===== src/rtl/mem_line_arbiter_pkg.sv =====
// Shared types for the cache-line arbiter: line/word widths, FSM state and operation enums.
package mem_line_arbiter_pkg;

    localparam int LC3B_WORD_W = 16;
    localparam int LC3B_LINE_W = 128;

    typedef enum logic [1:0] {
        IDLE    = 2'd0,
        BUSY    = 2'd1,
        RELEASE = 2'd2
    } arb_state_t;

    typedef enum logic {
        ARB_RD = 1'b0,
        ARB_WR = 1'b1
    } arb_op_t;

    // Index width for a channel count; never below one bit.
    function automatic int ptr_w(int n);
        return (n > 1) ? $clog2(n) : 1;
    endfunction

endpackage


===== src/rtl/mem_line_arbiter_rr_picker.sv =====
// Combinational round-robin picker: first set request bit searching upward from ptr+1, wrapping at NUM_CH.
module mem_line_arbiter_rr_picker
    import mem_line_arbiter_pkg::*;
#(
    parameter int NUM_CH = 2,
    localparam int PW = ptr_w(NUM_CH)
) (
    input  logic [NUM_CH-1:0] req,
    input  logic [PW-1:0]     ptr,
    output logic [PW-1:0]     grant,
    output logic              valid
);

    localparam logic [PW:0] NUM_CH_W = (PW+1)'(NUM_CH);

    logic [PW:0]   sum;
    logic [PW-1:0] idx;

    // Walk from the farthest candidate to the nearest so the nearest set bit wins.
    always_comb begin
        grant = '0;
        valid = 1'b0;
        sum   = '0;
        idx   = '0;
        for (int k = NUM_CH; k >= 1; k--) begin
            sum = {1'b0, ptr} + (PW+1)'(k);
            if (sum >= NUM_CH_W) begin
                sum = sum - NUM_CH_W;
            end
            idx = sum[PW-1:0];
            if (req[idx]) begin
                grant = idx;
                valid = 1'b1;
            end
        end
    end

endmodule


===== src/rtl/mem_line_arbiter.sv =====
// N-channel round-robin arbiter multiplexing cache-line requesters onto one downstream line port.
// Optional per-channel performance counters are built when MEM_ARB_PERF_EN is defined.
//
//   state   | meaning
//   IDLE    | waiting for a request; picks and latches the next grant
//   BUSY    | downstream transaction in flight from latched request
//   RELEASE | one-cycle gap so the finished requester can drop its request
module mem_line_arbiter
    import mem_line_arbiter_pkg::*;
#(
    parameter int NUM_CH = 2,
    parameter int ADDR_W = LC3B_WORD_W,
    parameter int LINE_W = LC3B_LINE_W
) (
    input  logic                     clk,
    input  logic                     rst,
    input  logic [NUM_CH-1:0]        ch_read,
    input  logic [NUM_CH-1:0]        ch_write,
    input  logic [NUM_CH*ADDR_W-1:0] ch_addr,
    input  logic [NUM_CH*LINE_W-1:0] ch_wdata,
    output logic [LINE_W-1:0]        ch_rdata,
    output logic [NUM_CH-1:0]        ch_resp,
    output logic                     mem_read,
    output logic                     mem_write,
    output logic [ADDR_W-1:0]        mem_addr,
    output logic [LINE_W-1:0]        mem_wdata,
    input  logic [LINE_W-1:0]        mem_rdata,
    input  logic                     mem_resp
`ifdef MEM_ARB_PERF_EN
    ,
    output logic [NUM_CH*32-1:0]     perf_grant_cnt,
    output logic [NUM_CH*32-1:0]     perf_wait_cnt
`endif
);

    localparam int PW = ptr_w(NUM_CH);

    arb_state_t        state;
    arb_op_t           op;
    logic [PW-1:0]     ptr;
    logic [PW-1:0]     grant;
    logic [ADDR_W-1:0] addr_q;
    logic [LINE_W-1:0] wdata_q;

    logic [NUM_CH-1:0] req;
    logic [PW-1:0]     pick_idx;
    logic              pick_valid;
    logic [ADDR_W-1:0] sel_addr;
    logic [LINE_W-1:0] sel_wdata;
    logic              sel_write;

    assign req = ch_read | ch_write;

    mem_line_arbiter_rr_picker #(.NUM_CH(NUM_CH)) u_picker (
        .req   (req),
        .ptr   (ptr),
        .grant (pick_idx),
        .valid (pick_valid)
    );

    always_comb begin
        sel_addr  = '0;
        sel_wdata = '0;
        sel_write = 1'b0;
        for (int i = 0; i < NUM_CH; i++) begin
            if (pick_idx == PW'(i)) begin
                sel_addr  = ch_addr[i*ADDR_W +: ADDR_W];
                sel_wdata = ch_wdata[i*LINE_W +: LINE_W];
                sel_write = ch_write[i];
            end
        end
    end

    always_ff @(posedge clk or posedge rst) begin
        if (rst) begin
            state   <= IDLE;
            op      <= ARB_RD;
            ptr     <= PW'(NUM_CH-1);
            grant   <= '0;
            addr_q  <= '0;
            wdata_q <= '0;
        end else begin
            case (state)
                IDLE: begin
                    if (pick_valid) begin
                        grant   <= pick_idx;
                        ptr     <= pick_idx;
                        op      <= sel_write ? ARB_WR : ARB_RD;
                        addr_q  <= sel_addr;
                        wdata_q <= sel_wdata;
                        state   <= BUSY;
                    end
                end
                BUSY: begin
                    if (mem_resp) begin
                        state <= RELEASE;
                    end
                end
                RELEASE: state <= IDLE;
                default: state <= IDLE;
            endcase
        end
    end

    assign mem_read  = (state == BUSY) && (op == ARB_RD);
    assign mem_write = (state == BUSY) && (op == ARB_WR);
    assign mem_addr  = addr_q;
    assign mem_wdata = wdata_q;
    assign ch_rdata  = mem_rdata;

    always_comb begin
        ch_resp = '0;
        if ((state == BUSY) && mem_resp) begin
            ch_resp[grant] = 1'b1;
        end
    end

`ifdef MEM_ARB_PERF_EN
    logic [31:0] grant_cnt [NUM_CH];
    logic [31:0] wait_cnt  [NUM_CH];

    // Waiting means requesting while not the channel currently being served.
    always_ff @(posedge clk or posedge rst) begin
        if (rst) begin
            for (int i = 0; i < NUM_CH; i++) begin
                grant_cnt[i] <= '0;
                wait_cnt[i]  <= '0;
            end
        end else begin
            for (int i = 0; i < NUM_CH; i++) begin
                if ((state == IDLE) && pick_valid && (pick_idx == PW'(i)) && (grant_cnt[i] != '1)) begin
                    grant_cnt[i] <= grant_cnt[i] + 32'd1;
                end
                if (req[i] && !((state == BUSY) && (grant == PW'(i))) && (wait_cnt[i] != '1)) begin
                    wait_cnt[i] <= wait_cnt[i] + 32'd1;
                end
            end
        end
    end

    for (genvar g = 0; g < NUM_CH; g++) begin : g_perf
        assign perf_grant_cnt[g*32 +: 32] = grant_cnt[g];
        assign perf_wait_cnt[g*32 +: 32]  = wait_cnt[g];
    end
`endif

endmodule


===== config.mk =====
export PLATFORM = ihp-sg13g2
export DESIGN_NAME = mem_line_arbiter
export DESIGN_NICKNAME = d
export VERILOG_FILES = /design/src/rtl/mem_line_arbiter_pkg.sv /design/src/rtl/mem_line_arbiter_rr_picker.sv /design/src/rtl/mem_line_arbiter.sv
export SDC_FILE = /design/constraint.sdc
export NUM_CORES = 1
export LEC_CHECK = 0
export ABC_CLOCK_PERIOD_IN_PS = 6600
export BUFFER_PORTS_ARGS = -buffer_cell sg13g2_buf_2
export CAP_MARGIN = 25
export CORE_AREA = 20 20 219 222
export DETAILED_ROUTE_END_ITERATION = 10
export DIE_AREA = 0 0 239 242
export GPL_TIMING_DRIVEN = 1
export PLACE_DENSITY = 0.84
export REMOVE_ABC_BUFFERS = 1
export SLEW_MARGIN = 15
export SYNTH_ARGS = -nofsm -noshare
export SYNTH_HDL_FRONTEND = slang
export SYNTH_SLANG_ARGS = --single-unit

===== constraint.sdc =====
create_clock -name clk -period 6.6 [get_ports clk]
set_input_delay 0.99 -clock clk [delete_from_list [all_inputs] [get_ports clk]]
set_output_delay 0.99 -clock clk [all_outputs]
set_load 0.05 [all_outputs]

==> results of run 1 <==
==> worst max-delay path: stages <==
cell and delay (ns):
buf_2 0.07, or2_1 0.12, o21ai_1 0.06, buf_1 0.23, buf_1 0.31, buf_1 0.30, buf_1 0.24, buf_1 0.19
buf_1 0.22, mux2_1 0.21, mux2_1 0.11
==> power by group through the flow <==
| stage | Sequential, W | Combinational, W | Clock, W |
|---|---|---|---|
| 6_report | 0.00202 | 0.00218 | 0.00104 |
| 4_1_cts | 0.00203 | 0.00218 | 0.00105 |
| 3_3_place_gp | 0.00202 | 0.00215 | 0 |
| 2_1_floorplan | 0.00272 | 0.00146 | 0 |
| 5_1_grt | 0.00206 | 0.00227 | 0.00109 |
| 3_5_place_dp | 0.00203 | 0.00218 | 0 |
==> cells in the final DEF (no fill, tap or decap) <==
| cell | instances |
|---|---|
| a21oi_1 | 2 |
| and2_1 | 3 |
| buf_1 | 69 |
| buf_16 | 16 |
| buf_2 | 442 |
| buf_8 | 33 |
| dfrbpq_1 | 149 |
| inv_1 | 12 |
| mux2_1 | 290 |
| nand2_1 | 1 |
| nand2b_1 | 2 |
| nor2_1 | 1 |
| nor2_2 | 1 |
| nor2b_1 | 3 |
| nor4_2 | 1 |
| o21ai_1 | 3 |
| or2_1 | 1 |
| or3_1 | 1 |
==> cell usage after synthesis (all sizes together) <==
cell	number	area share (%)
dfrbpq	149	50
inv	1	0.037
a21oi	2	0.12
nand2b	2	0.12
or3	1	0.086
nand2	1	0.049
buf	162	13
or2	1	0.062
o21ai	3	0.18
nor2	2	0.12
and2	3	0.18
nor2b	3	0.18
mux2	290	36
nor4	1	0.15
==> metrics by stage <==
stage                     worst slack (ns)  area, um2  hold WS [ns]  TNS [ns]  total power (W)
after global placement                3.55      17300         0.289         0          0.00418
after global routing                  3.70      18800         0.325         0          0.00543
final                                 3.79      18800         0.309         0          0.00524
after detailed placement              3.46      17300         0.290         0          0.00421
after floorplan                     -0.541      12800         0.272    -78.33          0.00418
after CTS                             3.86      18800         0.305         0          0.00526
==> sequential cells by signal (all words and copies together) (netlist names) <==
name,flops
grant,1
ptr,1
op,1
mem_wdata,128
state,2
mem_addr,16
==> logic make-up (layout without fill, tap and decap cells) <==
group,Yosys count,count (layout),synth area share (%)
mux,290,290,35.7
buf+inv,163,572,13.4
flops,149,149,49.6
simple gates,14,14,0.961
compound gates,5,5,0.308
==> layout make-up <==
class                      count  area share, %
sequential                   149           38.8
multi-input combinational    309           28.9
timing repair buffer         511           24.0
clock buffer                  49           7.99
clock inverter                11          0.318
inverter                       1         0.0289
==> routing by layer <==
layer / track usage [%] / vias to the layer above / routed length, um
Metal1: - / 2978 / -
Metal2: 24.8 / 2895 / 24900
Metal3: 25.6 / 96 / 32200
Metal4: 0.417 / 58 / 644
Metal5: 3.68 / - / 4530
==> how the worst min path moves through the flow <==
stage / start / end / slack [ns]
3_5_place_dp: grant$_DFFE_PP0P_ / grant$_DFFE_PP0P_ / 0.29
3_3_place_gp: grant$_DFFE_PP0P_ / grant$_DFFE_PP0P_ / 0.29
5_1_grt: mem_wdata[26]$_DFFE_PP0P_ / mem_wdata[26]$_DFFE_PP0P_ / 0.33
6_report: grant$_DFFE_PP0P_ / grant$_DFFE_PP0P_ / 0.31
4_1_cts: grant$_DFFE_PP0P_ / grant$_DFFE_PP0P_ / 0.31
2_1_floorplan: grant$_DFFE_PP0P_ / grant$_DFFE_PP0P_ / 0.27
==> results.md, run 1 <==
- Placed instance count: 970
- Final WL: between 60 and 70 mm
- Finish-stage setup viols: 0
- Root Buffer Master: buf_8
- Worst Path Max Fanout: 8
- RSZ-0062 raised after global routing: false
- Switching power total: ~0.0018 W
- Via density: 5.85
- Cell count after synthesis: about 620
- Final Hold Viols: 0
- Clock Skews: around 0.0034 ns
- #FFs+latches synth: about 150
- CTS tree: built
- Status: finished, violations left
- Core area: 39100 um2
- Die width: ~240 um
- Nets: ~1400
- Hold-critical path depth: 2
- Fin util: 48.2%
- FF/Latch Area: 7300 um2
- CTS Buf Count: a little under 50
- Inserted Diodes: 0
- H-tree Lvls: 5
- Syn Area/Cell: between 20 and 25 um2
- Clock edge transition at the registers on the reported setup and hold paths: ~0.030 ns
- Pre-antenna DRT Iters: 4
- Register share of total power: between 30 and 40%
- Max Slew Vio Count: 0
- Antenna Violating Nets Remaining: 0
- Startpoint types: input port
- Critical path type: input port to flop
- Setup Buffers After CTS: 0
- Critical path startpoint: ch_write[1]
- Cts hold-fix bufs: 0
- Gr ovfl total: 0
- GPL Wtd Cong: 0.696
- Area grow syn2layout: 27.9%
- Drt wl/cell: 60.5 um
- Failing checks: fanout limit
- Total die area: a little under 60000 um2
- Crit path to: mem_wdata[69]$_DFFE_PP0P_
- Global-route wire length before repair: 79.2 mm
- Clock Path Buffers: 3
- Max cap viols: 0
- Period minus WS final: roughly 2.8 ns
- Die Height: 242 um
- Layout fillers: approximately 2200
- Vias in the first global route: ~7000
- R2R setup slack: approximately 4.3 ns
- Initial DRC count: between 200 and 300
- I/O Pins: ~700
- LEAKAGE: 1430 nW
- Max-fanout violation count: 1
- Internal power: 0.00347 W
- Yosys warning total: 1
- Combinational share of power: just over 40%
- Post-CTS sizing: 0
- Clock Sinks: around 150
- Critical Path RT: approximately 7 ns
- Worst hold path class: flop to flop
- Port Buffers: about 440
- Yosys cell types: 19
- Fmax: 0.356 GHz
- PwrDens: around 280 nW/um2
- Worst slew pin tran: between 0.2 and 0.3 ns
- Critical Path AT: 3.05 ns
- Relative slew slack: approximately 90%
- Tap cells: 0
- # DRC: 0
- Total track usage: approximately 14%
- Reg2reg start: ptr$_DFFE_PP1P_
- Site Rows: 52
- Antenna violations before repair: 0
- Multi-input gate area: 5450 um2
- Largest net degree at the start of global routing: 17
- Hpwl dp: 56.4 mm
- Post-synthesis sequential area ratio: between 40 and 50%
- Synthesized cell area: roughly 15000 um2
- Post-Layout Cell Count: between 1000 and 1500
- Insertion delay to the later sink of the worst-skew pair: between 0.3 and 0.4 ns
- Sw Share: 33.8%
- Clk pwr share: roughly 20%
- Reg2reg end: mem_wdata[69]$_DFFE_PP0P_
- Share of cells above drive strength 1: approximately 48%
- Setup crit end kind: flop
- Period Utilization, post-route: between 40% and 50%
- Worst VDD drop: 2.88 mV
- R2R cell count: 9
- Initial cell density of the core: between 30 and 40%
- Via count: ~6000
No activity file was read; power rests on OpenSTA's default activity.
==> inputs of run 2 (changes only) <==
--- a/config.mk
+++ b/config.mk
@@ -5,7 +5,7 @@
 export SDC_FILE = /design/constraint.sdc
 export NUM_CORES = 1
 export LEC_CHECK = 0
-export ABC_CLOCK_PERIOD_IN_PS = 6600
+export ABC_CLOCK_PERIOD_IN_PS = 2700
 export BUFFER_PORTS_ARGS = -buffer_cell sg13g2_buf_2
 export CAP_MARGIN = 25
 export CORE_AREA = 20 20 219 222
==> constraint.sdc (replaced) <==
create_clock -name clk -period 2.7 [get_ports clk]
set_input_delay 0.405 -clock clk [delete_from_list [all_inputs] [get_ports clk]]
set_output_delay 0.405 -clock clk [all_outputs]
set_load 0.05 [all_outputs]
==> run 2 against run 1 <==
Effect of this change: the flow still finishes with violations (fanout limit); register-to-register slack got worse by 3.4 ns; wire length up 2.8%; final area up 1.4%; global-route usage is 0.40 points higher; combinational power rose to 2.5 times the previous value; final cell count increased by 1.9%; non-clock buffer count grew 20; count of clock-buffer cells in the layout unchanged; first-iteration DRC count fell by 4.1%; largest cell class unchanged; highest routed layer unchanged.
==> results.md, run 2 (synthesis results as in run 1) <==
- Failing checks: fanout limit
- Final WL: 64.0 mm (+2.8%)
- Area grow syn2layout: 29.7%
- Clock Sinks: 149 (unchanged)
- Max Slew Vio Count: 0 (unchanged)
- Global-route wire length before repair: 81.1 mm (+2.5%)
- Critical Path RT: 2.94 ns (-3.90 ns)
- Global Route Metal4 Usage: 0.151% (-0.27 points)
- Hold_ws: 0.200 ns (-0.108 ns)
- Clock Path Buffers: 3 (unchanged)
- Hpwl dp: 57.4 mm (+1.8%)
- Antenna Violating Nets Remaining: 0 (unchanged)
- Max reg flops: 128 (unchanged)
- Placed instance count: 990 (+2.1%)
- Worst hold path class: input port to flop
- Startpoint types: flop
- Port Buffers: 442 (unchanged)
- Clock edge transition at the registers on the reported setup and hold paths: 0.03 ns (about the same)
- Initial cell density of the core: 37.7% (unchanged)
- Delay-heaviest family, CP: compound AO/OA/AOI/OAI gates
- Post-Layout Cell Count: 1050 (+1.9%)
- Gr ovfl total: 0 (unchanged)
- I/O Pins: 699 (unchanged)
- Drt wl/cell: 61.0 um (+0.83%)
- GPL Wtd Cong: 0.696 (about the same)
- Routing usage on Metal3: 26.2% (+0.66 points)
- Setup crit end kind: flop
- Commonest non-fill, non-tap cell in the layout: buf_2
- Worst Path Max Fanout: 8 (unchanged)
- Post-CTS sizing: 0 (unchanged)
- Pwr Total: 0.0130 W (+150%)
- Share of cells above drive strength 1: 48.6% (+0.71 points)
- Tap cells: 0 (unchanged)
- Total track usage: 14.2% (+0.40 points)
- Period minus WS final: between 1.5 and 2 ns
- Die width: 239 um (unchanged)
- CTS Buf Count: 49 (unchanged)
- Fmax: around 0.56 GHz
- Largest net degree at the start of global routing: 17 (unchanged)
- Vias in the first global route: 7020 (+0.63%)
- Max-fanout violation count: 1 (unchanged)
- Core area: 39100 um2 (unchanged)
- CP Buf/Inv Count: 2 (-5)
- Via density: 5.92 (+1.3%)
- Inserted Diodes: 0 (unchanged)
- GR Util Metal2: 26.1% (+1.2 points)
- Clock Skews: 0.00585 ns (+0.00243 ns)
- Cts hold-fix bufs: 0 (unchanged)
- CTS tree: built
- LEAKAGE: 1420 nW (-0.99%)
- H-tree Lvls: 5 (unchanged)
- Worst VDD drop: 7.54 mV (+160%)
- Critical path type: flop to flop
- GRT busiest layer: Metal3
- CP max-delay cell: o21ai_1
- Insertion delay to the later sink of the worst-skew pair: 0.37 ns (about the same)
- Nets: 1464 (+1.4%)
- Die Height: 242 um (unchanged)
- CP max stage delay: 0.57 ns (+0.26 ns)
- Antenna violations before repair: 0 (unchanged)
- Status: finished, violations left
- Site Rows: 52 (unchanged)
- Root Buffer Master: buf_8
- Period Utilization, post-route: between 60% and 70%
- Pre-antenna DRT Iters: 4 (unchanged)
- Setup Buffers After CTS: 0 (unchanged)
- Crit-path cells: o21ai_1 > buf_1 > buf_1 > mux2_1 > mux2_1
- RSZ-0062 raised after global routing: false
- Finish-stage setup viols: 0 (unchanged)
- Via count: 6221 (+3.2%)
- PwrDens: 680 nW/um2 (+140%)
- # DRC: 0 (unchanged)
- Relative slew slack: 71.5% (-17 points)
- Max cap viols: 0 (unchanged)
- Total die area: 57800 um2 (unchanged)
- Most frequent cells in the layout: 453 x buf_2, 290 x mux2_1, 149 x dfrbpq_1, 72 x buf_1, 39 x buf_8
- Initial DRC count: 256 (-4.1%)
- Final Hold Viols: 0 (unchanged)
- Critical Path AT: 2.02 ns (-1.03 ns)
- Worst slew pin tran: 0.715 ns (+0.425 ns)
## run 2: power by group
group / internal, W / total (W) / switching, W
clock network: 0.00177 / 0.00256 / 0.000792
logic: 0.00225 / 0.00546 / 0.00321
registers: 0.00455 / 0.00495 / 0.000404
## run 2: per-stage QoR
stage	setup slack (ns)	util, %	instance area, um2	setup TNS [ns]
floorplan	-3.86	-	12800	-630.64
global placement	0.534	44.9	17500	0
detailed placement	0.496	44.9	17500	0
CTS	0.792	48.9	19100	0
global route	0.666	48.9	19100	0
finish	0.921	48.9	19100	0
## run 2: final cells by class
type,count,area (um2)
sequential,149,7300
clock inverter,11,59.9
clock buffer,49,1500
fill,2172,20000
multi-input combinational,309,5450
timing repair buffer,531,4770
inverter,1,5.44
## run 2: routing by layer
| layer | part of all wire [%] | wire [um] |
|---|---|---|
| Metal2 | 40 | 25700 |
| Metal4 | 1.2 | 763 |
| Metal3 | 52 | 33000 |
| Metal5 | 7.1 | 4530 |
## run 2: final timing paths
kind | start | end | slack [ns] | depth (start not counted)
worst max-delay path | ptr$_DFFE_PP1P_ | mem_wdata[49]$_DFFE_PP0P_ | 0.92 | 5
worst min-delay path | mem_resp | state[0]$_DFFE_PP0P_ | 0.20 | 2
worst max register to register | ptr$_DFFE_PP1P_ | mem_wdata[49]$_DFFE_PP0P_ | 0.92 | 5
worst min register to register | grant$_DFFE_PP0P_ | grant$_DFFE_PP0P_ | 0.30 | 2
max in group asynchronous | rst | mem_wdata[27]$_DFFE_PP0P_ | 1.58 | 5
min in group asynchronous | rst | mem_wdata[125]$_DFFE_PP0P_ | 0.49 | 2
==> inputs of run 3 (changes only) <==
--- a/config.mk
+++ b/config.mk
@@ -5,7 +5,7 @@
 export SDC_FILE = /design/constraint.sdc
 export NUM_CORES = 1
 export LEC_CHECK = 0
-export ABC_CLOCK_PERIOD_IN_PS = 2700
+export ABC_CLOCK_PERIOD_IN_PS = 1820
 export BUFFER_PORTS_ARGS = -buffer_cell sg13g2_buf_2
 export CAP_MARGIN = 25
 export CORE_AREA = 20 20 219 222
==> constraint.sdc (replaced) <==
create_clock -name clk -period 1.82 [get_ports clk]
set_input_delay 0.273 -clock clk [delete_from_list [all_inputs] [get_ports clk]]
set_output_delay 0.273 -clock clk [all_outputs]
set_load 0.05 [all_outputs]
==> run 3 against run 2 <==
Effect of this change: the flow still finishes with violations (fanout limit); count of clock-buffer cells in the layout unchanged; combinational power grew 50%; register-to-register slack got worse by 0.57 ns; critical path depth stayed put; via count is 1.9% lower; global-route usage fell by 0.27 points; wire length is 1.5% lower; highest routed layer unchanged; setup slack worse by 0.57 ns; final area is 0.50% higher.
==> results.md, run 3 (synthesis results as in run 1) <==
- LEAKAGE: 1410 nW (-0.43%)
- Final worst setup slack: 0.351 ns (-0.570 ns)
- Die Height: 242 um (unchanged)
- Share of cells above drive strength 1: 51.0% (+2.4 points)
- Period minus WS final: 1.47 ns (-0.310 ns)
- Register share of total power: 38.0% (-0.2 points)
- Initial DRC count: 253 (-1.2%)
- RSZ-0062 raised after global routing: false
- Period Utilization, post-route: 80.7% (+15 points)
- Setup crit end kind: flop
- H-tree Lvls: 5 (unchanged)
- Internal power: 0.0128 W (+49%)
- Via density: 5.83 (-1.6%)
- GPL Wtd Cong: 0.691 (-0.79%)
- Nets: 1461 (-0.20%)
- Worst VDD drop: 11.1 mV (+47%)
- Port Buffers: 442 (unchanged)
- Routed wl Metal3: 32.3 mm (-2.0%)
- Worst hold path class: input port to flop
- Insertion delay to the later sink of the worst-skew pair: 0.36 ns (about the same)
- Layout fillers: 2183 (+0.51%)
- Hpwl dp: 56.9 mm (-0.87%)
- Failing checks: fanout limit
- Post-CTS sizing: 0 (unchanged)
- Site Rows: 52 (unchanged)
- Inserted Diodes: 0 (unchanged)
- Gr ovfl total: 0 (unchanged)
- Total die area: 57800 um2 (unchanged)
- Critical path startpoint: ptr$_DFFE_PP1P_
- Tap cells: 0 (unchanged)
- DRT Metal2 WL: 25.4 mm (-1.3%)
- Initial cell density of the core: 37.7% (unchanged)
- Most frequent cells in the layout: 470 x buf_2, 290 x mux2_1, 149 x dfrbpq_1, 45 x buf_1, 43 x buf_8
- Worst Path Max Fanout: 8 (unchanged)
- Total track usage: 13.9% (-0.27 points)
- Max cap viols: 0 (unchanged)
- Pre-antenna DRT Iters: 4 (unchanged)
- Multi-input gate area: 5450 um2 (unchanged)
- Area grow syn2layout: 30.3%
- Critical Path RT: 2.06 ns (-0.88 ns)
- Via count: 6102 (-1.9%)
- Switching power total: 0.00649 W (+47%)
- Setup Buffers After CTS: 0 (unchanged)
- Die width: 239 um (unchanged)
- Dpl ws: 0.161 ns (-0.335 ns)
- Critical path type: flop to flop
- Final Hold Viols: 0 (unchanged)
- Final WL: 63.1 mm (-1.5%)
- Largest net degree at the start of global routing: 17 (unchanged)
- Finish-stage setup viols: 0 (unchanged)
- Commonest non-fill, non-tap cell in the layout: buf_2
- Reg2reg start: ptr$_DFFE_PP1P_
- Antenna violations before repair: 0 (unchanged)
- CTS Buf Count: 49 (unchanged)
- CTS tree: built
- I/O Pins: 699 (unchanged)
- Max-fanout violation count: 1 (unchanged)
- Combinational share of power: 42.4% (+0.3 points)
- Cell repeated most along the worst path: mux2_1
- Core area: 39100 um2 (unchanged)
- Max reg flops: 128 (unchanged)
- PwrDens: 1010 nW/um2 (+48%)
- Clock Sinks: 149 (unchanged)
- Critical Path AT: 1.71 ns (-0.31 ns)
- FF/Latch Area: 7300 um2 (unchanged)
- Clock Path Buffers: 3 (unchanged)
- Crit-path cells: o21ai_1 > buf_4 > buf_1 > mux2_1 > mux2_1
- Sw Share: 33.6% (-0.30 points)
- Antenna Violating Nets Remaining: 0 (unchanged)
- Clock Skews: 0.00400 ns (-0.00185 ns)
- Post-route cell area: 19200 um2 (+0.50%)
- Min-Delay Startpoint: mem_resp
- Global-route wire length before repair: 79.7 mm (-1.8%)
- Clock edge transition at the registers on the reported setup and hold paths: 0.03 ns (about the same)
- Vias in the first global route: 6934 (-1.2%)
- Placed cell areas: 17600 um2 (+0.55%)
- Worst slew pin tran: 0.389 ns (-0.326 ns)
- Fmax: 0.681 GHz (+21%)
- Clk pwr share: 19.6% (about the same)
- CP max-delay cell: o21ai_1
- Max Slew Vio Count: 0 (unchanged)
- Root Buffer Master: buf_8
- # DRC: 0 (unchanged)
- Cts hold-fix bufs: 0 (unchanged)
- Relative slew slack: 84.5% (+13 points)
- Drt wl/cell: 60.2 um (-1.2%)
- Metal4 Routed Length: 788 um (+3.3%)
- Startpoint types: flop
- CP max stage delay: 0.34 ns (-0.23 ns)
- Status: finished, violations left
[run 3: cell count changes in the layout (fill, tap and decap cells not counted)]
cell / change
buf_4: +3
buf_2: +17
buf_8: +4
buf_1: -27
[run 3: power groups by stage]
stage | combinational [W] | clock, W | sequential, W
after floorplan | 0.00392 | 0 | 0.00979
after global placement | 0.00811 | 0 | 0.00732
after detailed placement | 0.00822 | 0 | 0.00735
after CTS | 0.00823 | 0.00379 | 0.00735
after global routing | 0.00853 | 0.00395 | 0.00748
final | 0.00818 | 0.00377 | 0.00734
[run 3: final cells by class]
type	count	area share, %
Sequential cell	149	38.0
Multi-Input combinational cell	309	28.4
Timing Repair Buffer	528	25.4
Clock buffer	49	7.84
Clock inverter	11	0.312
Inverter	1	0.0284
[run 3: path summary, 6_finish.rpt]
path | to | slack, ns | cells after the start
worst max-delay path | mem_wdata[59]$_DFFE_PP0P_ | 0.35 | 5
worst min-delay path | state[0]$_DFFE_PP0P_ | 0.07 | 2
worst max register to register | mem_wdata[59]$_DFFE_PP0P_ | 0.35 | 5
worst min register to register | grant$_DFFE_PP0P_ | 0.31 | 2
max in group asynchronous | state[0]$_DFFE_PP0P_ | 0.89 | 5
min in group asynchronous | mem_wdata[19]$_DFFE_PP0P_ | 0.32 | 2
[run 3: layer usage]
metal	track usage, %	vias to the layer above	share of wire, %
Metal5	3.68	-	7.2
Metal1	-	3019	-
Metal2	25.4	2931	40
Metal4	0.151	56	1.2
Metal3	25.8	96	51
[run 3: critical path, delay by kind of cell (launching register included)]
kind                   cells  cell delay, ns
flip-flops                 1            0.20
multiplexers               2            0.35
buffers and inverters      2            0.46
AO/OA/AOI/OAI              1            0.34
[run 3: stage by stage]
step	TNS [ns]	total power (W)	hold slack (ns)	util [%]	cells
after CTS	0	0.0194	0.0517	49.1	1047
final	0	0.0193	0.0698	49.1	1047
after global routing	0	0.0200	0.0503	49.1	1047
after floorplan	-852.80	0.0137	0.272	-	459
after detailed placement	0	0.0156	0.292	45.1	987
after global placement	0	0.0154	0.282	45.1	987
